This run uses the ASAP7 PDK with modified .lib files. The gates' delay, capacitance and power values were changed, so the results differ from those of the original ASAP7. The other PDK files (.lef, .gds, wire RC) are unchanged.

===== src/rtl/surf_wb_intercon_if.sv =====
// Wishbone point-to-point link between a master and the interconnect or the interconnect and a slave.
// AW sets the address width carried on the link.
interface surf_wb_intercon_if #(parameter int AW = 22);
   logic          cyc;
   logic          stb;
   logic          we;
   logic [AW-1:0] adr;
   logic [31:0]   wdat;
   logic [3:0]    sel;
   logic          ack;
   logic          err;
   logic [31:0]   rdat;

   modport master (output cyc, stb, we, adr, wdat, sel, input  ack, err, rdat);
   modport slave  (input  cyc, stb, we, adr, wdat, sel, output ack, err, rdat);
endinterface


===== src/rtl/surf_wb_intercon.sv =====
// Two-master round-robin Wishbone interconnect onto id/notch/agc/beam/rfdc, with unmapped and timeout errors.
// Optional SURF_WB_ERR_CAPTURE_EN adds err_adr_o/err_src_o/err_cnt_o error capture outputs.
module surf_wb_intercon #(
   parameter int TIMEOUT_CYCLES = 1023,
   parameter int TIMEOUT_BITS   = 10
) (
   input  logic                  wb_clk_i,
   input  logic                  wb_rst_n_i,
   surf_wb_intercon_if.slave     m0,
   surf_wb_intercon_if.slave     m1,
   surf_wb_intercon_if.master    id,
   surf_wb_intercon_if.master    notch,
   surf_wb_intercon_if.master    agc,
   surf_wb_intercon_if.master    beam,
   surf_wb_intercon_if.master    rfdc
`ifdef SURF_WB_ERR_CAPTURE_EN
   ,
   output logic [21:0]           err_adr_o,
   output logic [1:0]            err_src_o,
   output logic [15:0]           err_cnt_o
`endif
);

   typedef enum logic [1:0] {IDLE, GNT0, GNT1} state_t;

   state_t                  state, state_nxt;
   logic                    last_gnt, last_gnt_nxt;
   logic                    g0, g1;
   logic                    g_cyc, g_stb, g_we;
   logic [21:0]             g_adr;
   logic [31:0]             g_wdat;
   logic [3:0]              g_sel;
   logic                    hit_rfdc, hit_lo, unmapped;
   logic [4:0]              tgt;
   logic [TIMEOUT_BITS-1:0] to_cnt;
   logic                    gated_q, to_fire, gate, live;
   logic                    un_err_q;
   logic [4:0]              s_cyc, s_stb, s_ack_v, s_err_v;
   logic                    s_ack, s_err, m_ack, m_err;
   logic [31:0]             s_dat;

   // ---------------- arbiter ----------------
   always_ff @(posedge wb_clk_i or negedge wb_rst_n_i) begin
      if (!wb_rst_n_i) begin
         state    <= IDLE;
         last_gnt <= 1'b1;
      end else begin
         state    <= state_nxt;
         last_gnt <= last_gnt_nxt;
      end
   end

   always_comb begin
      state_nxt    = state;
      last_gnt_nxt = last_gnt;
      case (state)
         IDLE: begin
            if (m0.cyc && m1.cyc) state_nxt = last_gnt ? GNT0 : GNT1;
            else if (m0.cyc)      state_nxt = GNT0;
            else if (m1.cyc)      state_nxt = GNT1;
         end
         GNT0: if (!m0.cyc) begin
            state_nxt    = IDLE;
            last_gnt_nxt = 1'b0;
         end
         GNT1: if (!m1.cyc) begin
            state_nxt    = IDLE;
            last_gnt_nxt = 1'b1;
         end
         default: state_nxt = IDLE;
      endcase
   end

   assign g0     = (state == GNT0);
   assign g1     = (state == GNT1);
   assign g_cyc  = (g0 && m0.cyc) || (g1 && m1.cyc);
   assign g_stb  = (g0 && m0.cyc && m0.stb) || (g1 && m1.cyc && m1.stb);
   assign g_we   = g0 ? m0.we   : (g1 ? m1.we   : 1'b0);
   assign g_adr  = g0 ? m0.adr  : (g1 ? m1.adr  : '0);
   assign g_wdat = g0 ? m0.wdat : (g1 ? m1.wdat : '0);
   assign g_sel  = g0 ? m0.sel  : (g1 ? m1.sel  : '0);

   // ---------------- decode ----------------
   assign hit_rfdc = g_adr[21];
   assign hit_lo   = !g_adr[21] && (g_adr[20:14] == '0);
   assign unmapped = !hit_rfdc && !hit_lo;

   always_comb begin
      tgt = '0;
      if (hit_rfdc)    tgt[4] = 1'b1;
      else if (hit_lo) tgt[g_adr[13:12]] = 1'b1;
   end

   // ---------------- timeout / error generation ----------------
   // The firing cycle already gates the slave, so a late ack can never race the forced err.
   assign to_fire = g_stb && !unmapped && !gated_q && (to_cnt == TIMEOUT_BITS'(TIMEOUT_CYCLES));
   assign gate    = gated_q || to_fire;
   assign live    = g_cyc && !gate;

   always_ff @(posedge wb_clk_i or negedge wb_rst_n_i) begin
      if (!wb_rst_n_i) begin
         to_cnt   <= '0;
         gated_q  <= 1'b0;
         un_err_q <= 1'b0;
      end else begin
         if (g_stb && !unmapped && !gate && !s_ack && !s_err) to_cnt <= to_cnt + 1'b1;
         else                                                to_cnt <= '0;
         if (!g_cyc)       gated_q <= 1'b0;
         else if (to_fire) gated_q <= 1'b1;
         un_err_q <= g_stb && unmapped && !un_err_q;
      end
   end

   // ---------------- slave routing ----------------
   assign s_cyc   = live ? tgt : '0;
   assign s_stb   = g_stb ? s_cyc : '0;
   assign s_ack_v = {rfdc.ack, beam.ack, agc.ack, notch.ack, id.ack};
   assign s_err_v = {rfdc.err, beam.err, agc.err, notch.err, id.err};
   assign s_ack   = |(s_cyc & s_ack_v);
   assign s_err   = |(s_cyc & s_err_v);

   always_comb begin
      s_dat = '0;
      if      (s_cyc[0]) s_dat = id.rdat;
      else if (s_cyc[1]) s_dat = notch.rdat;
      else if (s_cyc[2]) s_dat = agc.rdat;
      else if (s_cyc[3]) s_dat = beam.rdat;
      else if (s_cyc[4]) s_dat = rfdc.rdat;
   end

   assign id.cyc     = s_cyc[0];
   assign id.stb     = s_stb[0];
   assign id.we      = s_cyc[0] && g_we;
   assign id.adr     = s_cyc[0] ? g_adr[11:0] : '0;
   assign id.wdat    = s_cyc[0] ? g_wdat : '0;
   assign id.sel     = s_cyc[0] ? g_sel : '0;

   assign notch.cyc  = s_cyc[1];
   assign notch.stb  = s_stb[1];
   assign notch.we   = s_cyc[1] && g_we;
   assign notch.adr  = s_cyc[1] ? g_adr[11:0] : '0;
   assign notch.wdat = s_cyc[1] ? g_wdat : '0;
   assign notch.sel  = s_cyc[1] ? g_sel : '0;

   assign agc.cyc    = s_cyc[2];
   assign agc.stb    = s_stb[2];
   assign agc.we     = s_cyc[2] && g_we;
   assign agc.adr    = s_cyc[2] ? g_adr[11:0] : '0;
   assign agc.wdat   = s_cyc[2] ? g_wdat : '0;
   assign agc.sel    = s_cyc[2] ? g_sel : '0;

   assign beam.cyc   = s_cyc[3];
   assign beam.stb   = s_stb[3];
   assign beam.we    = s_cyc[3] && g_we;
   assign beam.adr   = s_cyc[3] ? g_adr[11:0] : '0;
   assign beam.wdat  = s_cyc[3] ? g_wdat : '0;
   assign beam.sel   = s_cyc[3] ? g_sel : '0;

   assign rfdc.cyc   = s_cyc[4];
   assign rfdc.stb   = s_stb[4];
   assign rfdc.we    = s_cyc[4] && g_we;
   assign rfdc.adr   = s_cyc[4] ? g_adr[16:0] : '0;
   assign rfdc.wdat  = s_cyc[4] ? g_wdat : '0;
   assign rfdc.sel   = s_cyc[4] ? g_sel : '0;

   // ---------------- master responses ----------------
   assign m_err   = g_cyc && (s_err || un_err_q || to_fire);
   assign m_ack   = s_ack && !m_err;

   assign m0.ack  = g0 && m_ack;
   assign m0.err  = g0 && m_err;
   assign m0.rdat = (g0 && m_ack) ? s_dat : '0;
   assign m1.ack  = g1 && m_ack;
   assign m1.err  = g1 && m_err;
   assign m1.rdat = (g1 && m_ack) ? s_dat : '0;

`ifdef SURF_WB_ERR_CAPTURE_EN
   always_ff @(posedge wb_clk_i or negedge wb_rst_n_i) begin
      if (!wb_rst_n_i) begin
         err_adr_o <= '0;
         err_src_o <= '0;
         err_cnt_o <= '0;
      end else if (m_err) begin
         err_adr_o <= g_adr;
         err_src_o <= to_fire ? 2'd2 : (un_err_q ? 2'd1 : 2'd0);
         if (err_cnt_o != 16'hFFFF) err_cnt_o <= err_cnt_o + 1'b1;
      end
   end
`endif

endmodule


===== src/flat_wrapper.sv =====
// flat-port wrapper written by rule: the top's interface ports become plain ports
module surf_wb_intercon_flat 
#(
   parameter int TIMEOUT_CYCLES = 1023,
   parameter int TIMEOUT_BITS   = 10
)
  (wb_clk_i, wb_rst_n_i, m0_cyc, m0_stb, m0_we, m0_adr, m0_wdat, m0_sel, m0_ack, m0_err, m0_rdat, m1_cyc, m1_stb, m1_we, m1_adr, m1_wdat, m1_sel, m1_ack, m1_err, m1_rdat, id_cyc, id_stb, id_we, id_adr, id_wdat, id_sel, id_ack, id_err, id_rdat, notch_cyc, notch_stb, notch_we, notch_adr, notch_wdat, notch_sel, notch_ack, notch_err, notch_rdat, agc_cyc, agc_stb, agc_we, agc_adr, agc_wdat, agc_sel, agc_ack, agc_err, agc_rdat, beam_cyc, beam_stb, beam_we, beam_adr, beam_wdat, beam_sel, beam_ack, beam_err, beam_rdat, rfdc_cyc, rfdc_stb, rfdc_we, rfdc_adr, rfdc_wdat, rfdc_sel, rfdc_ack, rfdc_err, rfdc_rdat);
  surf_wb_intercon_if #(.AW(22)) m0_i ();
  surf_wb_intercon_if #(.AW(22)) m1_i ();
  surf_wb_intercon_if #(.AW(12)) id_i ();
  surf_wb_intercon_if #(.AW(12)) notch_i ();
  surf_wb_intercon_if #(.AW(12)) agc_i ();
  surf_wb_intercon_if #(.AW(12)) beam_i ();
  surf_wb_intercon_if #(.AW(17)) rfdc_i ();
  input  logic wb_clk_i;
  input  logic wb_rst_n_i;
  input wire logic [$bits(m0_i.cyc)-1:0] m0_cyc;
  input wire logic [$bits(m0_i.stb)-1:0] m0_stb;
  input wire logic [$bits(m0_i.we)-1:0] m0_we;
  input wire logic [$bits(m0_i.adr)-1:0] m0_adr;
  input wire logic [$bits(m0_i.wdat)-1:0] m0_wdat;
  input wire logic [$bits(m0_i.sel)-1:0] m0_sel;
  output wire logic [$bits(m0_i.ack)-1:0] m0_ack;
  output wire logic [$bits(m0_i.err)-1:0] m0_err;
  output wire logic [$bits(m0_i.rdat)-1:0] m0_rdat;
  input wire logic [$bits(m1_i.cyc)-1:0] m1_cyc;
  input wire logic [$bits(m1_i.stb)-1:0] m1_stb;
  input wire logic [$bits(m1_i.we)-1:0] m1_we;
  input wire logic [$bits(m1_i.adr)-1:0] m1_adr;
  input wire logic [$bits(m1_i.wdat)-1:0] m1_wdat;
  input wire logic [$bits(m1_i.sel)-1:0] m1_sel;
  output wire logic [$bits(m1_i.ack)-1:0] m1_ack;
  output wire logic [$bits(m1_i.err)-1:0] m1_err;
  output wire logic [$bits(m1_i.rdat)-1:0] m1_rdat;
  output wire logic [$bits(id_i.cyc)-1:0] id_cyc;
  output wire logic [$bits(id_i.stb)-1:0] id_stb;
  output wire logic [$bits(id_i.we)-1:0] id_we;
  output wire logic [$bits(id_i.adr)-1:0] id_adr;
  output wire logic [$bits(id_i.wdat)-1:0] id_wdat;
  output wire logic [$bits(id_i.sel)-1:0] id_sel;
  input wire logic [$bits(id_i.ack)-1:0] id_ack;
  input wire logic [$bits(id_i.err)-1:0] id_err;
  input wire logic [$bits(id_i.rdat)-1:0] id_rdat;
  output wire logic [$bits(notch_i.cyc)-1:0] notch_cyc;
  output wire logic [$bits(notch_i.stb)-1:0] notch_stb;
  output wire logic [$bits(notch_i.we)-1:0] notch_we;
  output wire logic [$bits(notch_i.adr)-1:0] notch_adr;
  output wire logic [$bits(notch_i.wdat)-1:0] notch_wdat;
  output wire logic [$bits(notch_i.sel)-1:0] notch_sel;
  input wire logic [$bits(notch_i.ack)-1:0] notch_ack;
  input wire logic [$bits(notch_i.err)-1:0] notch_err;
  input wire logic [$bits(notch_i.rdat)-1:0] notch_rdat;
  output wire logic [$bits(agc_i.cyc)-1:0] agc_cyc;
  output wire logic [$bits(agc_i.stb)-1:0] agc_stb;
  output wire logic [$bits(agc_i.we)-1:0] agc_we;
  output wire logic [$bits(agc_i.adr)-1:0] agc_adr;
  output wire logic [$bits(agc_i.wdat)-1:0] agc_wdat;
  output wire logic [$bits(agc_i.sel)-1:0] agc_sel;
  input wire logic [$bits(agc_i.ack)-1:0] agc_ack;
  input wire logic [$bits(agc_i.err)-1:0] agc_err;
  input wire logic [$bits(agc_i.rdat)-1:0] agc_rdat;
  output wire logic [$bits(beam_i.cyc)-1:0] beam_cyc;
  output wire logic [$bits(beam_i.stb)-1:0] beam_stb;
  output wire logic [$bits(beam_i.we)-1:0] beam_we;
  output wire logic [$bits(beam_i.adr)-1:0] beam_adr;
  output wire logic [$bits(beam_i.wdat)-1:0] beam_wdat;
  output wire logic [$bits(beam_i.sel)-1:0] beam_sel;
  input wire logic [$bits(beam_i.ack)-1:0] beam_ack;
  input wire logic [$bits(beam_i.err)-1:0] beam_err;
  input wire logic [$bits(beam_i.rdat)-1:0] beam_rdat;
  output wire logic [$bits(rfdc_i.cyc)-1:0] rfdc_cyc;
  output wire logic [$bits(rfdc_i.stb)-1:0] rfdc_stb;
  output wire logic [$bits(rfdc_i.we)-1:0] rfdc_we;
  output wire logic [$bits(rfdc_i.adr)-1:0] rfdc_adr;
  output wire logic [$bits(rfdc_i.wdat)-1:0] rfdc_wdat;
  output wire logic [$bits(rfdc_i.sel)-1:0] rfdc_sel;
  input wire logic [$bits(rfdc_i.ack)-1:0] rfdc_ack;
  input wire logic [$bits(rfdc_i.err)-1:0] rfdc_err;
  input wire logic [$bits(rfdc_i.rdat)-1:0] rfdc_rdat;
  assign m0_i.cyc = m0_cyc;
  assign m0_i.stb = m0_stb;
  assign m0_i.we = m0_we;
  assign m0_i.adr = m0_adr;
  assign m0_i.wdat = m0_wdat;
  assign m0_i.sel = m0_sel;
  assign m0_ack = m0_i.ack;
  assign m0_err = m0_i.err;
  assign m0_rdat = m0_i.rdat;
  assign m1_i.cyc = m1_cyc;
  assign m1_i.stb = m1_stb;
  assign m1_i.we = m1_we;
  assign m1_i.adr = m1_adr;
  assign m1_i.wdat = m1_wdat;
  assign m1_i.sel = m1_sel;
  assign m1_ack = m1_i.ack;
  assign m1_err = m1_i.err;
  assign m1_rdat = m1_i.rdat;
  assign id_cyc = id_i.cyc;
  assign id_stb = id_i.stb;
  assign id_we = id_i.we;
  assign id_adr = id_i.adr;
  assign id_wdat = id_i.wdat;
  assign id_sel = id_i.sel;
  assign id_i.ack = id_ack;
  assign id_i.err = id_err;
  assign id_i.rdat = id_rdat;
  assign notch_cyc = notch_i.cyc;
  assign notch_stb = notch_i.stb;
  assign notch_we = notch_i.we;
  assign notch_adr = notch_i.adr;
  assign notch_wdat = notch_i.wdat;
  assign notch_sel = notch_i.sel;
  assign notch_i.ack = notch_ack;
  assign notch_i.err = notch_err;
  assign notch_i.rdat = notch_rdat;
  assign agc_cyc = agc_i.cyc;
  assign agc_stb = agc_i.stb;
  assign agc_we = agc_i.we;
  assign agc_adr = agc_i.adr;
  assign agc_wdat = agc_i.wdat;
  assign agc_sel = agc_i.sel;
  assign agc_i.ack = agc_ack;
  assign agc_i.err = agc_err;
  assign agc_i.rdat = agc_rdat;
  assign beam_cyc = beam_i.cyc;
  assign beam_stb = beam_i.stb;
  assign beam_we = beam_i.we;
  assign beam_adr = beam_i.adr;
  assign beam_wdat = beam_i.wdat;
  assign beam_sel = beam_i.sel;
  assign beam_i.ack = beam_ack;
  assign beam_i.err = beam_err;
  assign beam_i.rdat = beam_rdat;
  assign rfdc_cyc = rfdc_i.cyc;
  assign rfdc_stb = rfdc_i.stb;
  assign rfdc_we = rfdc_i.we;
  assign rfdc_adr = rfdc_i.adr;
  assign rfdc_wdat = rfdc_i.wdat;
  assign rfdc_sel = rfdc_i.sel;
  assign rfdc_i.ack = rfdc_ack;
  assign rfdc_i.err = rfdc_err;
  assign rfdc_i.rdat = rfdc_rdat;
  surf_wb_intercon #(.TIMEOUT_CYCLES(TIMEOUT_CYCLES), .TIMEOUT_BITS(TIMEOUT_BITS)) u_core (.wb_clk_i(wb_clk_i), .wb_rst_n_i(wb_rst_n_i), .m0(m0_i), .m1(m1_i), .id(id_i), .notch(notch_i), .agc(agc_i), .beam(beam_i), .rfdc(rfdc_i));
endmodule

===== config.mk =====
export PLATFORM = asap7
export DESIGN_NAME = surf_wb_intercon_flat
export DESIGN_NICKNAME = d
export VERILOG_FILES = /design/src/rtl/surf_wb_intercon_if.sv /design/src/rtl/surf_wb_intercon.sv /design/src/flat_wrapper.sv
export SDC_FILE = /design/constraint.sdc
export NUM_CORES = 1
export LEC_CHECK = 0
export BUFFER_PORTS_ARGS = -buffer_cell BUFx2_ASAP7_75t_R
export CAP_MARGIN = 20
export CORE_AREA = 1 1 20.6 20.8
export CORNER = TC
export CTS_CLUSTER_SIZE = 25
export DETAILED_ROUTE_END_ITERATION = 8
export DIE_AREA = 0 0 21.6 21.8
export HOLD_SLACK_MARGIN = 15.0
export PLACE_DENSITY = 0.55
export SLEW_MARGIN = 0
export SYNTH_ARGS = -nofsm -noshare
export SYNTH_HDL_FRONTEND = slang
export SYNTH_SLANG_ARGS = --single-unit
export TC_NLDM_LIB_FILES = /design/modified/asap7sc7p5t_AO_RVT_TT_nldm_211120.lib /design/modified/asap7sc7p5t_INVBUF_RVT_TT_nldm_220122.lib /design/modified/asap7sc7p5t_OA_RVT_TT_nldm_211120.lib /design/modified/asap7sc7p5t_SIMPLE_RVT_TT_nldm_211120.lib /design/modified/asap7sc7p5t_SEQ_RVT_TT_nldm_220123.lib

===== constraint.sdc =====
# times in ps, capacitances in fF
create_clock -name wb_clk_i -period 405 [get_ports wb_clk_i]
set_input_delay 20.25 -clock wb_clk_i [delete_from_list [all_inputs] [get_ports wb_clk_i]]
set_output_delay 20.25 -clock wb_clk_i [all_outputs]
set_load 1 [all_outputs]

===== asap7_excerpts/config.mk =====
# From asap7/config.mk (excerpt)
# The design's config.mk overrides what is set with ?=.
export DONT_USE_CELLS          = *x1p*_ASAP7* *xp*_ASAP7*
export DONT_USE_CELLS          += SDF* ICG*
export MIN_ROUTING_LAYER       ?= M2
export MIN_CLK_ROUTING_LAYER   ?= M4
export MAX_ROUTING_LAYER       ?= M7

===== asap7_excerpts/tech.lef =====
# From asap7/lef/asap7_tech_1x_201209.lef (excerpt)
LAYER M1
  TYPE ROUTING ;
  DIRECTION VERTICAL ;
  PITCH 0.036 ;
  WIDTH 0.018 ;
END M1
LAYER M2
  TYPE ROUTING ;
  DIRECTION HORIZONTAL ;
  WIDTH 0.018 ;
  PITCH 0.045 0.036 ;
END M2
LAYER M3
  TYPE ROUTING ;
  DIRECTION VERTICAL ;
  PITCH 0.036 ;
  WIDTH 0.018 ;
END M3
LAYER M4
  TYPE ROUTING ;
  DIRECTION HORIZONTAL ;
  PITCH 0.048 ;
  WIDTH 0.024 ;
END M4
LAYER M5
  TYPE ROUTING ;
  DIRECTION VERTICAL ;
  PITCH 0.048 ;
  WIDTH 0.024 ;
END M5
LAYER M6
  TYPE ROUTING ;
  DIRECTION HORIZONTAL ;
  PITCH 0.064 ;
  WIDTH 0.032 ;
END M6
LAYER M7
  TYPE ROUTING ;
  DIRECTION VERTICAL ;
  PITCH 0.064 ;
  WIDTH 0.032 ;
  TYPE ROUTING ;
  DIRECTION VERTICAL ;
END M7
# From asap7/lef/asap7sc7p5t_28_R_1x_220121a.lef (excerpt)
SITE asap7sc7p5t
  CLASS CORE ;
  SIZE 0.054 BY 0.270 ;
END asap7sc7p5t

===== asap7_excerpts/setRC.tcl =====
# From asap7/setRC.tcl (excerpt)
# kohm/um and fF/um, for estimates until the routed wires are extracted.
set_layer_rc -layer M2 -resistance 4.62311E-02 -capacitance 1.84542E-01
set_layer_rc -layer M3 -resistance 3.63251E-02 -capacitance 1.53955E-01
set_layer_rc -layer M4 -resistance 2.03083E-02 -capacitance 1.89434E-01
set_layer_rc -layer M5 -resistance 1.93005E-02 -capacitance 1.71593E-01
set_layer_rc -layer M6 -resistance 1.18619E-02 -capacitance 1.76146E-01
set_layer_rc -layer M7 -resistance 1.25311E-02 -capacitance 1.47030E-01
set_wire_rc -signal -resistance 3.23151E-02 -capacitance 1.73323E-01
set_wire_rc -clock -resistance 5.13971E-02 -capacitance 1.44549E-01

===== asap7_excerpts/modified/cells.lib =====
/* modified .lib: these are not the original PDK's values */
/* An excerpt, not the whole library; the values are the modified ones that the flow read. It holds,
   for a selection of cell families, the type with the most total area after synthesis (run 1). It
   also covers part of the worst setup path after synthesis (run 1). Some of that path's arcs have
   their delay table, with only the index points near the path's slews and loads. Of an arc's
   conditions, only those that set its delay on the path are kept. The other tables are samples, cut
   to their first index points. Units and nominal conditions, the same in each file, are given once.
   Other cells, attributes and tables are omitted. */
/* /design/modified/asap7sc7p5t_AO_RVT_TT_nldm_211120.lib (modified) */
library (asap7sc7p5t_AO_RVT_TT_nldm_211120) {
  delay_model : table_lookup;
  capacitive_load_unit (1,ff);
  leakage_power_unit : "1pW";
  time_unit : "1ps";
  voltage_unit : "1V";
  nom_voltage : 0.7;
  lu_table_template (delay_template_7x7_x1) {
    variable_1 : input_net_transition;
    variable_2 : total_output_net_capacitance;
  }
  power_lut_template (power_template_7x7_x1) {
    variable_1 : input_transition_time;
    variable_2 : total_output_net_capacitance;
  }
  cell (AO22x1_ASAP7_75t_R) {
    area : 0.13122;
    leakage_power () {
      value : 290.639;
    }
    pin (Y) {
      direction : output;
      function : "(A1 * A2) + (B1 * B2)";
      internal_power () {
        related_pin : "B2";
        when : "(!A1 * !A2 * B1)";
        rise_power (power_template_7x7_x1) {
          index_1 ("5, 10");
          index_2 ("0.72, 1.44, 2.88");
          values ( \
            "0.0840367, 0.0874808, 0.0907403", \
            "0.0817452, 0.0848378, 0.0881701" \
          );
        }
      }
    }
    pin (A1) {
      direction : input;
      capacitance : 0.33969;
    }
    pin (A2) {
      direction : input;
      capacitance : 0.371804;
    }
    pin (B1) {
      direction : input;
      capacitance : 0.361208;
    }
    pin (B2) {
      direction : input;
      capacitance : 0.385332;
    }
  }
  cell (AO32x1_ASAP7_75t_R) {
    area : 0.11664;
    pin (Y) {
      direction : output;
      function : "(A1 * A2 * A3) + (B1 * B2)";
      timing () {
        related_pin : "A2";
        timing_sense : positive_unate;
        timing_type : combinational;
        when : "(A1 * A3 * B1 * !B2)";
        cell_fall (delay_template_7x7_x1) {
          index_1 ("10, 20");
          index_2 ("1.44, 2.88, 5.76, 11.52");
          values ( \
            "28.0984, 33.0085, 41.6589, 58.0052", \
            "30.3308, 35.2314, 43.8868, 60.2299" \
          );
        }
      }
    }
    pin (A1) {
      direction : input;
      capacitance : 0.457183;
    }
    pin (A2) {
      direction : input;
      capacitance : 0.379354;
    }
    pin (A3) {
      direction : input;
      capacitance : 0.423448;
    }
    pin (B1) {
      direction : input;
      capacitance : 0.403176;
    }
    pin (B2) {
      direction : input;
      capacitance : 0.365031;
    }
  }
}
/* /design/modified/asap7sc7p5t_INVBUF_RVT_TT_nldm_220122.lib (modified) */
library (asap7sc7p5t_INVBUF_RVT_TT_nldm_211120) {
  lu_table_template (delay_template_7x7_x1) {
    variable_1 : input_net_transition;
    variable_2 : total_output_net_capacitance;
  }
  cell (BUFx2_ASAP7_75t_R) {
    area : 0.0729;
    leakage_power () {
      value : 268.759;
    }
    pin (Y) {
      direction : output;
      function : "A";
    }
    pin (A) {
      direction : input;
      capacitance : 0.646478;
    }
  }
  cell (BUFx3_ASAP7_75t_R) {
    area : 0.08748;
    pin (Y) {
      direction : output;
      function : "A";
      timing () {
        related_pin : "A";
        timing_sense : positive_unate;
        timing_type : combinational;
        cell_fall (delay_template_7x7_x1) {
          index_1 ("10, 20, 40");
          index_2 ("1.44, 2.88");
          values ( \
            "13.1997, 14.8078", \
            "15.8562, 17.4502", \
            "20.3246, 22.0015" \
          );
        }
      }
    }
    pin (A) {
      direction : input;
      capacitance : 0.761804;
    }
  }
  cell (INVx1_ASAP7_75t_R) {
    area : 0.04374;
    leakage_power () {
      value : 99.2481;
    }
    pin (Y) {
      direction : output;
      function : "!A";
    }
    pin (A) {
      direction : input;
      capacitance : 0.52074;
    }
  }
  cell (INVx2_ASAP7_75t_R) {
    area : 0.05832;
    pin (Y) {
      direction : output;
      function : "!A";
      timing () {
        related_pin : "A";
        timing_sense : negative_unate;
        timing_type : combinational;
        cell_rise (delay_template_7x7_x1) {
          index_1 ("40, 80, 160");
          index_2 ("2.88, 5.76");
          values ( \
            "16.0668, 22.249", \
            "21.7941, 30.4802", \
            "29.5883, 41.8104" \
          );
        }
      }
    }
    pin (A) {
      direction : input;
      capacitance : 1.00196;
    }
  }
}
/* /design/modified/asap7sc7p5t_OA_RVT_TT_nldm_211120.lib (modified) */
library (asap7sc7p5t_OA_RVT_TT_nldm_211120) {
  lu_table_template (delay_template_7x7_x1) {
    variable_1 : input_net_transition;
    variable_2 : total_output_net_capacitance;
  }
  cell (OA211x2_ASAP7_75t_R) {
    area : 0.11664;
    pin (Y) {
      direction : output;
      function : "(A1 * B * C) + (A2 * B * C)";
      timing () {
        related_pin : "A2";
        timing_sense : positive_unate;
        timing_type : combinational;
        cell_fall (delay_template_7x7_x1) {
          index_1 ("20, 40, 80");
          index_2 ("1.44, 2.88");
          values ( \
            "35.0776, 38.9527", \
            "41.6049, 45.432", \
            "52.2282, 56.2514" \
          );
        }
      }
    }
    pin (A1) {
      direction : input;
      capacitance : 0.449045;
    }
    pin (A2) {
      direction : input;
      capacitance : 0.475555;
    }
    pin (B) {
      direction : input;
      capacitance : 0.362307;
    }
    pin (C) {
      direction : input;
      capacitance : 0.372098;
    }
  }
  cell (OAI22x1_ASAP7_75t_R) {
    area : 0.1458;
    leakage_power () {
      value : 452.176;
    }
    pin (Y) {
      direction : output;
      function : "(!A1 * !A2) + (!B1 * !B2)";
    }
    pin (A1) {
      direction : input;
      capacitance : 0.984648;
    }
    pin (A2) {
      direction : input;
      capacitance : 1.11154;
    }
    pin (B1) {
      direction : input;
      capacitance : 0.900448;
    }
    pin (B2) {
      direction : input;
      capacitance : 1.03205;
    }
  }
}
/* /design/modified/asap7sc7p5t_SIMPLE_RVT_TT_nldm_211120.lib (modified) */
library (asap7sc7p5t_SIMPLE_RVT_TT_nldm_211120) {
  lu_table_template (delay_template_7x7_x1) {
    variable_1 : input_net_transition;
    variable_2 : total_output_net_capacitance;
  }
  power_lut_template (power_template_7x7_x1) {
    variable_1 : input_transition_time;
    variable_2 : total_output_net_capacitance;
  }
  cell (AND2x2_ASAP7_75t_R) {
    area : 0.08748;
    leakage_power () {
      value : 326.533;
    }
    pin (Y) {
      direction : output;
      function : "(A * B)";
      internal_power () {
        related_pin : "B";
        rise_power (power_template_7x7_x1) {
          index_1 ("5, 10");
          index_2 ("1.44, 2.88, 5.76");
          values ( \
            "0.168093, 0.175703, 0.183495", \
            "0.164846, 0.172373, 0.180344" \
          );
        }
      }
    }
    pin (A) {
      direction : input;
      capacitance : 0.405994;
    }
    pin (B) {
      direction : input;
      capacitance : 0.44211;
    }
  }
  cell (AND3x1_ASAP7_75t_R) {
    area : 0.08748;
    pin (Y) {
      direction : output;
      function : "(A * B * C)";
      timing () {
        related_pin : "B";
        timing_sense : positive_unate;
        timing_type : combinational;
        cell_rise (delay_template_7x7_x1) {
          index_1 ("20, 40");
          index_2 ("1.44, 2.88, 5.76");
          values ( \
            "21.3565, 25.9314, 34.3198", \
            "24.2116, 28.8562, 37.295" \
          );
        }
      }
    }
    pin (A) {
      direction : input;
      capacitance : 0.495394;
    }
    pin (B) {
      direction : input;
      capacitance : 0.464533;
    }
    pin (C) {
      direction : input;
      capacitance : 0.463924;
    }
  }
  cell (NAND2x1_ASAP7_75t_R) {
    area : 0.08748;
    leakage_power () {
      value : 137.766;
    }
    pin (Y) {
      direction : output;
      function : "(!A) + (!B)";
    }
    pin (A) {
      direction : input;
      capacitance : 1.00999;
    }
    pin (B) {
      direction : input;
      capacitance : 1.01014;
    }
  }
  cell (NAND3x2_ASAP7_75t_R) {
    area : 0.2916;
    pin (Y) {
      direction : output;
      function : "(!A) + (!B) + (!C)";
      timing () {
        related_pin : "B";
        timing_sense : negative_unate;
        timing_type : combinational;
        cell_rise (delay_template_7x7_x1) {
          index_1 ("20, 40, 80");
          index_2 ("5.76, 11.52");
          values ( \
            "22.2568, 31.9362", \
            "28.4506, 38.1418", \
            "38.8095, 50.5438" \
          );
        }
      }
    }
    pin (A) {
      direction : input;
      capacitance : 2.69672;
    }
    pin (B) {
      direction : input;
      capacitance : 2.63606;
    }
    pin (C) {
      direction : input;
      capacitance : 2.43236;
    }
  }
  cell (NOR2x1_ASAP7_75t_R) {
    area : 0.08748;
    leakage_power () {
      value : 212.543;
    }
    pin (Y) {
      direction : output;
      function : "(!A * !B)";
      timing () {
        related_pin : "A";
        timing_sense : negative_unate;
        timing_type : combinational;
        cell_fall (delay_template_7x7_x1) {
          index_1 ("10, 20, 40");
          index_2 ("0.72, 1.44, 2.88");
          values ( \
            "13.4136, 16.5751, 22.6752", \
            "17.4861, 21.0263, 27.2604", \
            "23.1798, 28.1471, 35.9232" \
          );
        }
      }
    }
    pin (A) {
      direction : input;
      capacitance : 0.821115;
    }
    pin (B) {
      direction : input;
      capacitance : 0.834088;
    }
  }
  cell (OR4x1_ASAP7_75t_R) {
    area : 0.10206;
    leakage_power () {
      value : 142.123;
    }
    pin (Y) {
      direction : output;
      function : "(A) + (B) + (C) + (D)";
    }
    pin (A) {
      direction : input;
      capacitance : 0.667716;
    }
    pin (B) {
      direction : input;
      capacitance : 0.618078;
    }
    pin (C) {
      direction : input;
      capacitance : 0.61351;
    }
    pin (D) {
      direction : input;
      capacitance : 0.6353;
    }
  }
  cell (OR5x1_ASAP7_75t_R) {
    area : 0.11664;
    pin (Y) {
      direction : output;
      function : "(A) + (B) + (C) + (D) + (E)";
      timing () {
        related_pin : "D";
        timing_sense : positive_unate;
        timing_type : combinational;
        cell_fall (delay_template_7x7_x1) {
          index_1 ("5, 10, 20, 40");
          index_2 ("0.72, 1.44, 2.88");
          values ( \
            "31.7305, 34.9402, 40.1117", \
            "32.5364, 35.7624, 40.9127", \
            "33.9712, 37.1845, 42.3526", \
            "36.4912, 39.7139, 44.8667" \
          );
        }
      }
    }
    pin (A) {
      direction : input;
      capacitance : 0.57866;
    }
    pin (B) {
      direction : input;
      capacitance : 0.526027;
    }
    pin (C) {
      direction : input;
      capacitance : 0.524167;
    }
    pin (D) {
      direction : input;
      capacitance : 0.524872;
    }
    pin (E) {
      direction : input;
      capacitance : 0.566657;
    }
  }
  cell (TIEHIx1_ASAP7_75t_R) {
    area : 0.04374;
    leakage_power () {
      value : 1.72736;
    }
    pin (H) {
      direction : output;
      function : "1";
    }
  }
  cell (XNOR2x2_ASAP7_75t_R) {
    area : 0.16038;
    leakage_power () {
      value : 324.056;
    }
    pin (Y) {
      direction : output;
      function : "(A * B) + (!A * !B)";
      timing () {
        related_pin : "A";
        timing_sense : positive_unate;
        timing_type : combinational;
        when : "B";
        cell_rise (delay_template_7x7_x1) {
          index_1 ("5, 10, 20");
          index_2 ("1.44, 2.88");
          values ( \
            "27.9301, 32.6437", \
            "29.4028, 34.1157", \
            "32.2701, 36.9675" \
          );
        }
      }
    }
    pin (A) {
      direction : input;
      capacitance : 1.11855;
    }
    pin (B) {
      direction : input;
      capacitance : 1.0814;
    }
  }
}
/* /design/modified/asap7sc7p5t_SEQ_RVT_TT_nldm_220123.lib (modified) */
library (asap7sc7p5t_SEQ_RVT_TT_nldm_220123) {
  lu_table_template (delay_template_7x7) {
    variable_1 : input_net_transition;
    variable_2 : total_output_net_capacitance;
  }
  power_lut_template (passive_power_template_7x1) {
    variable_1 : input_transition_time;
  }
  cell (DFFASRHQNx1_ASAP7_75t_R) {
    area : 0.37908;
    leakage_power () {
      value : 372.236;
    }
    pin (QN) {
      direction : output;
      function : "IQN";
      timing () {
        related_pin : "CLK";
        timing_sense : non_unate;
        timing_type : rising_edge;
        cell_fall (delay_template_7x7) {
          index_1 ("5, 10");
          index_2 ("5.76, 11.52");
          values ( \
            "82.2582, 104.305", \
            "84.022, 106.074" \
          );
        }
      }
    }
    pin (CLK) {
      direction : input;
      capacitance : 0.45827;
      internal_power () {
        when : "(!D * !RESETN * !SETN * !QN)";
        rise_power (passive_power_template_7x1) {
          index_1 ("5, 10, 20");
          values ( \
            "0.226962, 0.224492, 0.220344" \
          );
        }
      }
    }
    pin (D) {
      direction : input;
      capacitance : 0.556062;
    }
    pin (RESETN) {
      direction : input;
      capacitance : 0.732392;
    }
    pin (SETN) {
      direction : input;
      capacitance : 1.06866;
    }
    ff (IQN,IQNN) {
      clear : "!SETN";
      clocked_on : "CLK";
      next_state : "!D";
      preset : "!RESETN";
    }
  }
}

Results with the modified .lib:
After elaboration in Yosys (flattened, before gate mapping)

Index checks and enable logic that the tools add are counted.

Bitwise gates (word level): 2
Reduce and logical (&&, ||, !) cells: 49
Multiplexer cells: 50
Add/subtract/negate cells: 1
Eq/ne operators: 7
$lt $le $gt $ge: 2

Operators with widths:

| cell                    | count |
|---|---|
| $mux W32                | 14 |
| $mux W12                | 4 |
| $mux W22                | 2 |
| $mux W4                 | 9 |
| $logic_and A1 B1 Y1     | 28 |
| $mux W17                | 1 |
| $mux W2                 | 6 |
| $add A10 B1 Y10 const B | 1 |
| $and A5 B5 Y5           | 2 |
| $eq A10 B10 Y1 const B  | 1 |
| $mux W10                | 1 |
| $mux W5                 | 2 |
| $reduce_or A5 Y1        | 2 |
| $logic_not A1 Y1        | 9 |
| $mux W1                 | 8 |
| $logic_not A7 Y1        | 1 |
| $ne A2 B2 Y1 const B    | 3 |
| $pmux W2 S3             | 1 |
| $reduce_and A3 Y1       | 2 |
| $logic_or A1 B1 Y1      | 5 |
| $lt A2 B4 Y1 const B    | 1 |
| $ne A4 B3 Y1 const B    | 1 |
| $demux W1 S2            | 1 |
| $eq A2 B1 Y1 const B    | 1 |
| 5 further kinds         | 5 |

Flip-flop bits (word level): 15
Bits of input ports: 294
Word-level logic and storage cells: 116
Output and inout port bits: 328

Logic depth before layout (Yosys ltp)

Gate-level depths: netlist (run 1).

Depth in word-level cells: 24
Depth in mapped cells: 13
Depth with buffers taken out: 10

Worst setup path before layout (run 1)

Ideal clock, no wire load.

Path type: register -> output
Start: reg u_core.state[1]
End: out m1_rdat[17]
Arrival: 360.0 ps
Buffers on the path: 1
Cell stages (with the launch flop): 11
Data required time: 384.8 ps
Path slack: 24.8 ps
Path through: DFFASRHQNx1 > INVx2 > AND3x1 > NOR2x1 > OA211x2 > OR5x1 > AO32x1 > NAND3x2 > INVx4 > OA211x2 > BUFx3

Longest elaborated chain between the ends: 24
Elaborated cells between the ends (all ways): 47

Ends and longest elaborated chain:

| element                                                               | line                    | RTL |
|---|---|---|
| start: declaration                                                    | surf_wb_intercon.sv:26  | `state_t state, state_nxt;` |
| start signal: assignment                                              | surf_wb_intercon.sv:48  | `state <= state_nxt;` |
| parallel branches: the longest is 22 deep, another holds $lt A2 B4 Y1 | n/a                     |  |
| $logic_and A1 B1 Y1 *                                                 | n/a                     |  |
| via m1_ack                                                            | flat_wrapper.sv:32      | `output wire logic [$bits(m1_i.ack)-1:0] m1_ack;` |
| $mux W32 *                                                            | surf_wb_intercon.sv:175 | `assign m1.rdat = (g1 && m_ack) ? s_dat : '0;` |
| end: declaration                                                      | flat_wrapper.sv:34      | `output wire logic [$bits(m1_i.rdat)-1:0] m1_rdat;` |

Mark *: on every way through the listed nets, which the timed path passes.

Worst setup path in the final report (run 1)

Start: reg u_core.state[1]
End: out m0_rdat[17]

Longest elaborated chain between the ends: 24
Elaborated cells between the ends (all ways): 47

Ends and longest elaborated chain:

| element                                                               | line                    | RTL |
|---|---|---|
| parallel branches: the longest is 23 deep, another holds $lt A2 B4 Y1 | n/a                     |  |
| $mux W32 *                                                            | surf_wb_intercon.sv:172 | `assign m0.rdat = (g0 && m_ack) ? s_dat : '0;` |
| end: declaration                                                      | flat_wrapper.sv:25      | `output wire logic [$bits(m0_i.rdat)-1:0] m0_rdat;` |

Mark *: on every way between the ends.

The excerpt's cells in the synthesized netlist (run 1)

Instances and area:

| cell type        | count | area of all instances (µm²) |
|---|---|---|
| AND2x2           | 247   | 21.608 |
| AO22x1           | 53    | 6.955 |
| AND3x1           | 68    | 5.949 |
| DFFASRHQNx1      | 15    | 5.686 |
| BUFx2            | 75    | 5.468 |
| OAI22x1          | 26    | 3.791 |
| NAND2x1          | 36    | 3.149 |
| OA211x2          | 10    | 1.166 |
| OR4x1            | 9     | 0.919 |
| NAND3x2          | 2     | 0.583 |
| INVx1            | 13    | 0.569 |
| AO32x1           | 4     | 0.467 |
| NOR2x1           | 4     | 0.350 |
| BUFx3            | 3     | 0.262 |
| OR5x1            | 2     | 0.233 |
| INVx2            | 3     | 0.175 |
| XNOR2x2          | 1     | 0.160 |
| TIEHIx1          | 1     | 0.044 |
| other types (21) | 139   | 17.190 |
| all cells        | 711   | 74.722 |

Worst setup path after synthesis (run 1), arc by arc

Ideal clock, no wire load.

Path type: register -> output
Launch clock arrival: 0.0 ps

Arcs:

| cell type   | arc     | edge in and out | input transition (ps) | output load (fF) | arc delay (ps) |
|---|---|---|---|---|---|
| DFFASRHQNx1 | CLK->QN | rise->fall      | 0.0                   | 6.08             | 81.7 |
| INVx2       | A->Y    | fall->rise      | 59.6                  | 3.18             | 19.6 |
| AND3x1      | B->Y    | rise->rise      | 22.7                  | 2.46             | 25.0 |
| NOR2x1      | A->Y    | rise->fall      | 19.9                  | 2.73             | 26.6 |
| OA211x2     | A2->Y   | fall->fall      | 32.3                  | 0.52             | 36.6 |
| OR5x1       | D->Y    | fall->fall      | 12.2                  | 0.83             | 33.3 |
| AO32x1      | A2->Y   | fall->fall      | 12.1                  | 5.58             | 41.6 |
| NAND3x2     | B->Y    | fall->rise      | 36.9                  | 9.45             | 33.7 |
| INVx4       | A->Y    | rise->fall      | 46.3                  | 3.42             | 11.4 |
| OA211x2     | C->Y    | fall->fall      | 12.6                  | 0.76             | 36.9 |
| BUFx3       | A->Y    | fall->fall      | 13.0                  | 1.00             | 13.5 |

Arrival: 360.0 ps
Data required time: 384.8 ps
Path slack: 24.8 ps

Results with the modified .lib:
==> flow_results.org, run 1 <==
** Worst setup path
- The number of buffers and inverters on the critical path is 3.
- Cell occurring most often along the worst timing path :: OA211x2
- For the worst setup path, the data required time is 385 ps.
- Category of the worst setup path launch point :: register
- On the worst path, the slowest cell contributes a delay of 58 ps.
- R2r endpoint :: u_core.to_cnt[7]
- The worst setup path is captured at an output port.
- Walking the worst path, the cells encountered are BUFx3 > AND2x2 > AO22x1 > OA211x2 > OR5x1 > AO32x2 > NAND3x2 > INVx4 > OA211x2 > BUFx2.
- Crit path DAT :: 375 ps
- The worst setup path is of the reg -> out kind.
- In this run the worst path has a maximum fanout of 9.
- Number of cells traversed by the worst register-to-register path :: 9
- Across all register-to-register paths, the minimum setup slack is 62 ps.
- Worst flop-to-flop path startpoint :: u_core.to_cnt[5]
- Standard cell with the maximum stage delay on the critical path :: DFFASRHQNx1
- Kind of cell adding the most delay to the critical path :: compound AO/OA/AOI/OAI gates

** Route
- Routed wl M4 :: 698 um
- The routed layout has 10,200 vias.
- Routed length on M3 :: approximately 1800 um
- In the routed design, unresolved DRC markers number 0.
- After detailed routing, the number of vias per cell comes to about 7.
- Dividing the detail-routed wire length by the instance count gives 2.91 um.
- Wires add up to 4250 um.
- In the final routing, the length of wire on M2 measures 1420 um.
- The count of nets left with antenna violations once routing finished came out at 0.
- Router iterations before antenna repair :: 4
- The first routing iteration left 153 violations.

** Synth
- By count the netlist is led by 247 x AND2x2, 75 x BUFx2, 68 x AND3x1.
- For this run, the register share of the synthesized area comes to 7.61%.
- Post-synthesis compound-gate area fraction :: 35.9%
- By area the synthesized netlist is led by AND2x2 29%, AO22x1 9.3%, AOI21x1 8.6%.
- Synth top area share :: 28.9%
- Counting distinct cell types in the post-synthesis netlist gives 39.
- The synthesized netlist devotes 0% of its cell area to adder and majority cells.
- Synthesized-area fraction occupied by xor and xnor cells :: 0.429%
- The most common cell in the synthesized netlist is AND2x2.
- After synthesis, the mean cell area works out to 0.105 um^2.
- Ys flop type :: DFFASRHQNx1
- In this run, synthesis produced a sequential element count of 15.
- The cell count after synthesis came out at 711.
- Cell taking the most area after synthesis :: AND2x2
- Of the total synthesized cell area, the portion taken by AND, OR, NAND and NOR gates is 46.9%.
- Fraction of registers with async set/reset :: 100%
- For this run, the number of Yosys warnings is 1.
- After synthesis, the largest family of logic cells by area is simple AND/OR/NAND/NOR gates.
- Synthesized area :: 74.7 um^2

** Pwr
- IR analysis of the VDD net gives a maximum drop of between 1 and 1.5 mV.
- Power per cell area :: 2160 nW/um^2
- In this run the static leakage power is 0.298 uW.

** Clock tree
- Number of H-tree branching levels :: 1
- Clock tree synthesis selected as its root buffer the cell BUFx4.
- No sink is reached through more buffers than the 2 on the longest clock path.
- TritonCTS built the clock tree.
- Clock-pin slew reported for the worst setup and hold paths after clock tree synthesis :: 15 ps
- In this run, CTS created clock tree buffers numbering 3.
- The tree built by TritonCTS fans out to 15 sinks.
- The clock reaches the later pin of the worst-skew pair after roughly 36 ps.

** Layout
- From synthesis to final layout, the design area changed by 66.8%.
- The repair_antennas step left the layout with diodes totalling 0.
- After routing the design area is 125 um^2.
- The post-route netlist has between 70 and 80% of its cells at a drive strength greater than 1.
- # nets final :: 1,613
- Fin cells :: 1,464

** Global routing
- Vias in the first global route :: between 9,000 and 10,000
- Congestion Overflow GR :: 0
- Pin count of the biggest net entering global routing :: 56
- Global-route wire length before repair :: between 5000 and 6000 um
- Global routing used 10.1% of the available tracks across all layers.

** STA
- Min cycle time layout :: ~400 ps
- Across the routed clock network, the largest skew measured is 2.13 ps.
- Headroom to the max-slew limit came out at ~55%.
- For the pin with the worst max-slew slack, the measured transition is between 100 and 150 ps.
- The final critical path takes up between 90 and 100% of the cycle.
- TNS Setup :: 0 ps
- Setup repair after global routing could not meet its margin everywhere.
- The max-slew violation count is 0.
- The number of hold violations in the final report came to 0.
- Setup violations remaining at the end of the flow were counted as 0.
- Based on the critical path, the design can be clocked at up to around 2.5 GHz.

** Placed design
- In this run, placement finished with an instance count of 1,438.
- Input/output buffers :: approximately 620
- Once detailed placement completed, the half-perimeter wirelength came to 3580 um.
- Routability-driven placement finished with a final weighted congestion of 0.601.
- Post-DP Area :: between 100 and 150 um^2

** Floorplan
- Area enclosed by the die boundary :: 471 um^2
- Number of placement rows :: 73
- The initial utilization of the core area, before any placement, comes to 19.4%.
- I/O Pins :: 622
- Die span in y :: around 22 um
- Core ar. :: 385 um^2
- Width of the chip :: 21.6 um

** Status
- Status :: finished, final reports clean

** Worst hold path
- In this run the most critical hold path is launched from m1_cyc.
- Hold Path Depth :: 4
- Terminating pin of the worst hold path :: u_core.last_gnt
- The tightest min-delay check is of the in -> reg type.

** Run
- The tool flagged a number of max-cap violations equal to 0.
[cell usage in the layout (no fill, tap or decap), types with 13 or more instances in the layout]
cell type,n
AO22x1,53
AOI21x1,55
BUFx2,627
INVx1,13
AND3x1,67
AO221x1,36
OAI22x1,26
NAND2x1,36
AND2x2,245
BUFx3,32
TIEHIx1,15
DFFASRHQNx1,15
[report_power, final]
group	leakage (uW)	total (uW)	switching, uW	internal (uW)
combinational	0.295	215	124	90.2
sequential	0.00281	26.1	1.40	24.7
clock	0.000954	28.8	15.8	13.0
[metal layers]
layer / up-vias / share of wire (%) / track usage [%]
M7: - / 0 / 0
M6: 0 / 0 / 0
M5: 2 / 8.8 / 4.91
M4: 385 / 16 / 6.20
M3: 968 / 41 / 18.1
M2: 5066 / 33 / 21.0
M1: 3739 / - / -
[registers in the layout, summed over array words and instances, names as in the netlist]
name and count:
u_core.last_gnt 1, u_core.to_cnt 10, u_core.un_err_q 1, u_core.state 2, u_core.gated_q 1
[what timing repair did]
action                                  CTS  global route
setup buffers                             9             6
hold buffers                              7             0
pin swaps                                 3            11
hold endpoints to repair                 17             0
endpoints found under the setup margin   58            58
resized for setup                         6             9
[cell type report]
| class | instances | area (um^2) |
|---|---|---|
| multi-input cells | 598 | 62.8 |
| inverters | 18 | 0.962 |
| tie cells | 15 | 0.656 |
| well taps | 146 | 4.26 |
| clock buffers | 3 | 0.306 |
| fillers | 2018 | 261 |
| repair buffers | 668 | 49.8 |
| clock inverters | 1 | 0.102 |
| flip-flops and latches | 15 | 5.69 |
[through the flow]
| step | total power (uW) | worst slack [ps] | hold WS (ps) | utilization [%] |
|---|---|---|---|---|
| floorplan | 151 | 24.8 | -6.95 | - |
| global placement | 229 | 32.2 | 20.3 | 31.6 |
| detailed placement | 230 | 27.6 | 20.0 | 31.6 |
| CTS | 266 | 0.590 | 18.9 | 32.1 |
| global route | 281 | -0.941 | 20.3 | 32.4 |
| finish | 269 | 9.28 | 19.9 | 32.4 |
[logic make-up after synthesis]
group / count (synthesis)
and+or+nand+nor: 391
buffers and inverters: 97
DFF: 15
xor gates and xnor gates: 2
AOI/OAI and AO/OA: 205
other: 1
[worst max path at each step]
| stage | from | to | slack [ps] | cells past startpoint |
|---|---|---|---|---|
| floorplan | u_core.state[1] | m1_rdat[17] | 25 | 10 |
| global placement | u_core.state[1] | m1_rdat[17] | 32 | 11 |
| detailed placement | u_core.state[1] | m1_rdat[30] | 28 | 11 |
| CTS | u_core.state[0] | m1_rdat[30] | 0.6 | 11 |
| global route | u_core.to_cnt[7] | m1_rdat[17] | -0.9 | 10 |
| finish | u_core.state[1] | m0_rdat[17] | 9 | 10 |
[tightest hold or removal path: cells and delay by family]
kind                   cells  cell delay (ps)
buffers and inverters      2               23
AOI/OAI and AO/OA          2               27
No activity file was read; power rests on OpenSTA's default activity.
==> run 2: changes to the inputs <==
Settings changed: BUFFER_PORTS_ARGS -buffer_cell BUFx2_ASAP7_75t_R to unset, CORE_AREA 1 1 20.6 20.8 to 1 1 20.2 20.4, DIE_AREA 0 0 21.6 21.8 to 0 0 21.2 21.4, DONT_BUFFER_PORTS set to 1, PLACE_DENSITY 0.55 to 0.41.
Results with the modified .lib:
==> run 2 against run 1 <==
  * Die area is 3.7% lower
  * Combinational power decreased by 23%
  * Global-route usage fell by 1.2 points
  * Sequential share of layout area is 2.6 points higher
  * Register-to-register slack about the same
  * Critical path depth decreased by 1
  * Clock-buffer cell count is the same
  * Critical endpoint is now m1_rdat[27]
  * Largest power group unchanged
==> flow_results.org, run 2 (synthesis results as in run 1) <==
** Clock tree
- CTS tree :: built
- Number of H-tree branching levels :: 1
- Root Buffer :: BUFx4
- Buffers inserted during clock tree synthesis total 3.
- Clock network latency to the later pin of the worst-skew pair :: 35 ps
- Clock tree synthesis found a total of 15 sinks.
- Clock-pin slew reported for the worst setup and hold paths after clock tree synthesis :: about 14 ps
- The clock passes through at most 2 buffers.

** Worst setup path
- Classification of the worst setup path :: reg -> out
- The number of cells on the worst reg-to-reg path is 12.
- Data on the critical path is required at its endpoint by 385 ps.
- Of all nets on the critical path, the largest fanout is 26.
- Worst flop-to-flop path startpoint :: u_core.state[1]
- Launch point of the critical path :: u_core.to_cnt[5]
- The worst setup path is launched from a register.
- STA puts the critical path data arrival time at roughly 380 ps.
- The worst setup path is captured at an output port.

** Route
- The detailed router placed 7,780 vias in this run.
- Remaining number of nets flagged by the antenna check after routing :: 0
- The detailed router finished its first iteration with 224 violations.
- Sum of routed wire length over all layers :: 3710 um
- Using the TritonRoute via totals, the vias-per-cell ratio works out to between 9 and 10.
- Router iterations before antenna repair :: 4
- Drt drc :: 0
- After detailed routing, the average wire length per cell comes to between 4 and 5 um.

** Layout
- The net count of the finished layout is roughly 1,000.
- The library cell used most frequently in the layout, excluding fill and tap cells, is AND2x2.
- Share of the core filled with cells in the final layout :: a little over a fifth
- Antenna diode count :: 0
- The layout has 1,620 filler cells.
- In the layout the commonest cells are 245 x AND2x2, 67 x AND3x1, 55 x AOI21x1.
- The largest registers in the layout are u_core.to_cnt: 10 flops, u_core.state: 2 flops.
- Of the cells placed in the final design, the portion with a size suffix greater than 1 is roughly 49%.
- Area growth syn-to-layout :: 5.72%
- Largest register by flop count :: u_core.to_cnt
- The register with the most flip-flops in the layout has 10 of them.

** Global routing
- The number of global-route vias before repair came to between 7,000 and 8,000.
- Global routing used 8.92% of the available tracks across all layers.
- The first global-routing pass estimated 4940 um of wire.
- For this run the aggregate overflow at the end of global routing stands at 0.
- Entering global routing, the biggest net connects 63 pins.

** Status
- The run finished with clean final reports.

** STA
- Final setup violation count :: 0
- Setup repair after global routing could not meet its margin everywhere.
- The max-slew violation count was 0.
- Derived from the worst setup path, the maximum achievable clock frequency is 2.49 GHz.
- Fin crit share :: a little under 100%
- In this run the tightest slew margin relative to its limit is about half.
- Between clock sinks in the finished design, the worst skew comes to 1.49 ps.
- Final hold violations :: 0
- The clock period could shrink to 401 ps.
- Transition time at the pin with the least slew margin :: approximately 160 ps
- TNS Setup :: 0 ps

** Run
- Maximum capacitance violations :: 0

** Placed design
- The congestion estimate from routability-driven global placement came to 0.600.
- During placement, the flow inserted port buffers numbering 0.
- Post-DP HPWL :: 3080 um

** Pwr
- Power spread over the standard cell area amounts to 2770 nW/um^2.
- Worst VDD drop :: 0.737 mV
- Leakage :: 0.171 uW

** Worst hold path
- HP Class :: in -> reg
- The worst hold path begins at m1_cyc.
- Hold Path Depth :: 2

** Floorplan
- In this run the vertical extent of the chip is 21.4 um.
- The core region is 367 um^2.
- Initial standard-cell utilization of the core :: 20.3%
- Width of the chip :: 21.2 um
- Area enclosed by the die boundary :: 454 um^2
- The initialized floorplan defines between 70 and 80 standard-cell rows.
- Pin placement for this block handled ~620 I/O pins.
## run 2: cell count changes in the layout (fill, tap and decap cells not counted), sizes merged
cell / previous run / this run
BUF: 671 / 53
## run 2: power by group
| group | switching (uW) | internal (uW) | leakage [uW] |
|---|---|---|---|
| Clock | 14.3 | 11.9 | 0.000755 |
| Sequential | 1.68 | 24.7 | 0.00281 |
| Combinational | 112 | 54.6 | 0.168 |
| Total | 128 | 91.2 | 0.171 |
## run 2: final timing paths
path / end / slack (ps)
worst max-delay path: m1_rdat[27] / 4
worst min-delay path: u_core.state[1] / 18
worst max register to register: u_core.to_cnt[7] / 64
worst min register to register: u_core.un_err_q / 58
max in group asynchronous: u_core.last_gnt / 343
min in group asynchronous: u_core.to_cnt[5] / 25
## run 2: worst max-delay path: stages, from the launching register on
cell	delay, ps
DFFASRHQNx1	71
OR4x1	34
OR4x2	40
AO21x2	31
AND3x2	20
AND5x2	21
AO221x2	41
NAND3x2	18
BUFx10	20
AOI21x1	20
## run 2: per-layer routing
metal	global-route usage, %	vias up	wire (um)
M7	0	-	0
M6	0	0	0
M5	4.18	0	330
M4	7.02	372	675
M3	15.0	995	1450
M2	18.2	3910	1250
M1	-	2503	-
## run 2: what timing repair did
| action | in CTS | in global routing |
|---|---|---|
| pin swaps | 0 | 15 |
| setup buffers | 5 | 13 |
| hold buffers | 11 | 0 |
| hold endpoints to repair | 19 | 0 |
| resized for setup | 3 | 8 |
| setup endpoints to repair | 62 | 59 |
## run 2: per-stage QoR
step | hold slack, ps | area, um^2 | instances | worst slack [ps] | power (uW)
after CTS | 17.1 | 77.5 | 829 | 0.916 | 210
after detailed placement | -3.54 | 75.7 | 809 | 14.2 | 176
final | 18.0 | 79.0 | 842 | 4.00 | 219
after global placement | -3.88 | 75.7 | 809 | 16.9 | 175
after global routing | 17.5 | 79.0 | 842 | -4.94 | 228
after floorplan | -6.95 | 75.3 | 725 | 24.8 | 151
## run 2: layout make-up
cell class / count / area, um^2 / area share (%)
multi-input cells: 598 / 62.7 / 79.3
flip-flops and latches: 15 / 5.69 / 7.20
repair buffers: 50 / 4.59 / 5.81
well taps: 142 / 4.14 / 5.24
inverters: 18 / 0.919 / 1.16
tie cells: 15 / 0.656 / 0.831
clock buffers: 3 / 0.306 / 0.388
clock inverters: 1 / 0.0437 / 0.0554
==> run 3: changes to the inputs <==
Clock period 405 ps to 420 ps, I/O delays scaled along.
Results with the modified .lib:
==> run 3 against run 2 <==
  * Sequential share of layout area grew 0.083 points
  * Register-to-register slack improved by 28 ps
  * Routed wire length fell by 1.5%
  * Design area is 1.1% lower
  * Final cell count is 1.1% lower
  * Die area stayed put
  * Non-clock buffer count is 9 lower
  * Hold slack got worse by 1.3 ps
  * Total power shrank 5.3%
  * Clock power grew 7%
  * First-iteration DRC count rose by 24%
  * Critical endpoint is now m1_rdat[25]
  * Largest cell class unchanged
==> flow_results.org, run 3 (synthesis results as in run 1) <==
** Status
- The run finished with clean final reports.

** Worst setup path
- Category of the worst setup path launch point :: register
- Classification of the worst setup path :: reg -> out
- Launch point of the critical path :: u_core.state[0]
- Among all stages on the critical path, the largest delay is contributed by DFFASRHQNx1.
- Cell occurring most often along the worst timing path :: INVx2
- Capturing element type of the critical path :: output port
- Critical path's largest stage delay :: 56 ps
- CP Cell Sequence :: BUFx3 > INVx2 > OA211x2 > AO221x1 > OR5x1 > OR2x2 > INVx2 > AO221x2 > NAND3x2 > BUFx6f > AOI21x1
- Kind of cell adding the most delay to the critical path :: compound AO/OA/AOI/OAI gates
- At the worst endpoint, the arrival time is slightly below 400 ps.
- Worst flop-to-flop path startpoint :: u_core.to_cnt[4]
- Maximum fanout along the worst path :: 26
- In this run the critical register-to-register path is captured at u_core.to_cnt[7].
- Worst path depth :: 11
- The number of cells on the worst reg-to-reg path is 8.
- At the worst endpoint, the required time is 399 ps.
- Number of buffers and inverters on the critical path :: 4
- For flop-to-flop paths, the worst setup slack is 91 ps.

** Clock tree
- Clock network latency to the later pin of the worst-skew pair :: 36 ps
- CTS placed an instance of BUFx4 at the clock tree root.
- Counting the buffers created by CTS gives 3.
- Clock-pin slew reported for the worst setup and hold paths after clock tree synthesis :: around 15 ps
- Clock tree sinks :: 15
- CTS built an H-tree with a depth of 1.
- The clock passes through at most 2 buffers.
- TritonCTS built the clock tree.

** Floorplan
- Width of the chip :: 21.2 um
- The floorplan has 71 rows.
- Initial standard-cell utilization of the core :: between 20% and 30%
- The floorplan step defined a die boundary enclosing 454 um^2.
- Die span in y :: ~21 um
- I/O Pins :: 622
- Core ar. :: 367 um^2

** Layout
- Antenna diode count :: 0
- In the final layout, the share of cells above drive strength 1 is 48.2%.
- Count of filler cells inserted in the layout :: about 1,600
- Relative to the synthesized area, the layout overhead comes to 4.51%.
- In the final layout, the registers with the most flip-flops are u_core.to_cnt: 10 flops, u_core.state: 2 flops.
- Share of the core filled with cells in the final layout :: about a fifth
- Counting flops per register, the top entry is u_core.to_cnt.
- Registers take 5.69 um^2.
- Total area of multi-input combinational cells :: approximately 63 um^2
- # nets final :: 986
- Most common cell after layout, fill and taps aside :: AND2x2
- Number of flip-flops in the largest register :: 10
- Most used cells in the layout excluding fill and tap cells :: 247 x AND2x2, 68 x AND3x1, 55 x AOI21x1

** Route
- Router iterations before antenna repair :: 4
- The detail route stage leaves a number of antenna-violating nets equal to 0.
- Drt via density :: just over 9
- Total via count after detailed routing :: 7,739
- The routed design uses 1400 um of M3 wire.
- For this run, design rule violations remaining after detail routing come to 0.
- The routed design uses around 680 um of M4 wire.
- The final layout contains routed wiring with a total length of 3650 um.
- Average routed wire per standard cell :: 4.38 um
- Violation count after the first detailed-routing iteration :: 278
- Routed length on M2 :: ~1200 um

** STA
- The max-slew violation count was 0.
- For the final routed database, the setup TNS stands at 0 ps.
- Final setup violation count :: 0
- Final hold violations :: 0
- Fmax :: 2.44 GHz
- Of the available clock period, the critical path in the final layout requires approximately 100%.
- Worst hold slack across all endpoints :: approximately 17 ps
- Setup WS post-layout :: between 10 and 15 ps
- Setup repair after global routing left no endpoint under its margin.
- Worst clock skew :: 2.20 ps
- For the pin with the worst max-slew slack, the measured transition is 147 ps.
- Tightest slew margin relative to the limit :: a little over half
- Min cycle time layout :: 410 ps

** Worst hold path
- HP Class :: in -> reg
- The worst hold path passes through 2 cells.
- Terminating pin of the worst hold path :: u_core.state[1]
- The startpoint identified for the worst hold timing path is m1_cyc.

** Global routing
- Entering global routing, the biggest net connects 65 pins.
- Gr usage total :: 8.90%
- The first global-routing pass estimated just under 5000 um of wire.
- Congestion Overflow GR :: 0
- Vias in the first global route :: about 7,200

** Run
- Max-cap violations in this run came to 0.

** Placed design
- Buffers placed on the I/O ports in this run total 0.
- Pre-CTS setup slack :: 16.4 ps
- At the end of routability-driven placement, the weighted congestion stood at 0.599.
- Detailed placement finished with a half-perimeter wire length of 3070 um.

** Pwr
- Dividing total power by cell area gives a power density of 2660 nW/um^2.
- PnR Total Power :: 207 uW
- Worst VDD drop :: 1.17 mV
- Leakage :: 0.168 uW
==> run 3: cell types whose count changed in the layout (fill, tap and decap cells not counted) <==
cell	delta
BUFx3	-11
BUFx6f	+4
AND2x2	+2
AND2x4	-2
BUFx10	-2
AND3x1	+1
AND3x2	-1
AO22x1	-1
AO22x2	+1
BUFx4f	+1
BUFx8	-1
INVx1	-1
INVx5	+1
==> run 3: per-stage QoR <==
stage / std cells / instance area [um^2]
3_3_place_gp: 808 / 75.6
4_1_cts: 829 / 77.4
5_1_grt: 833 / 78.1
2_1_floorplan: 725 / 75.3
3_5_place_dp: 808 / 75.6
6_report: 833 / 78.1
==> run 3: final cells by class <==
| type | count | share of cell area, % |
|---|---|---|
| Timing Repair Buffer | 41 | 4.80 |
| Clock buffer | 3 | 0.392 |
| Multi-Input combinational cell | 598 | 80.1 |
| Clock inverter | 1 | 0.131 |
| Tap cell | 142 | 5.30 |
| Inverter | 18 | 1.18 |
| Sequential cell | 15 | 7.28 |
| Tie cell | 15 | 0.840 |
==> run 3: layer usage <==
| metal | vias up | track usage, % | part of all wire, % |
|---|---|---|---|
| M7 | - | 0 | 0 |
| M2 | 3842 | 18.1 | 33 |
| M1 | 2485 | - | - |
| M5 | 4 | 4.71 | 10 |
| M4 | 365 | 6.85 | 19 |
| M3 | 1039 | 14.6 | 38 |
| M6 | 4 | 0.110 | 0.11 |
==> run 3: how the worst max path moves through the flow <==
stage	end	slack [ps]
floorplan	m1_rdat[17]	39
global placement	m0_rdat[28]	22
detailed placement	m0_rdat[28]	16
CTS	m0_rdat[28]	2
global route	m1_rdat[28]	0.9
finish	m1_rdat[25]	10
==> run 3: repair_timing <==
action	CTS	global route
setup buffers	6	4
hold buffers	11	0
gates cloned	0	0
endpoints found under the hold margin	19	0
setup endpoints to repair	59	49
gates resized for setup	0	7
pin swaps	1	3
==> run 3: worst register-to-register path, stage delays in order (launching register included) <==
cell,delay [ps]
DFFASRHQNx1,72
OR4x1,35
OR4x1,35
AO21x2,31
AND3x1,23
AND5x2,23
AOI221x1,16
AND4x1,40
OA211x2,35
==> run 3: where the power goes <==
group / leakage [uW] / internal [uW] / switching [uW]
clock: 0.000954 / 12.5 / 15.4
sequential: 0.00281 / 23.8 / 1.29
combinational: 0.164 / 48.6 / 106
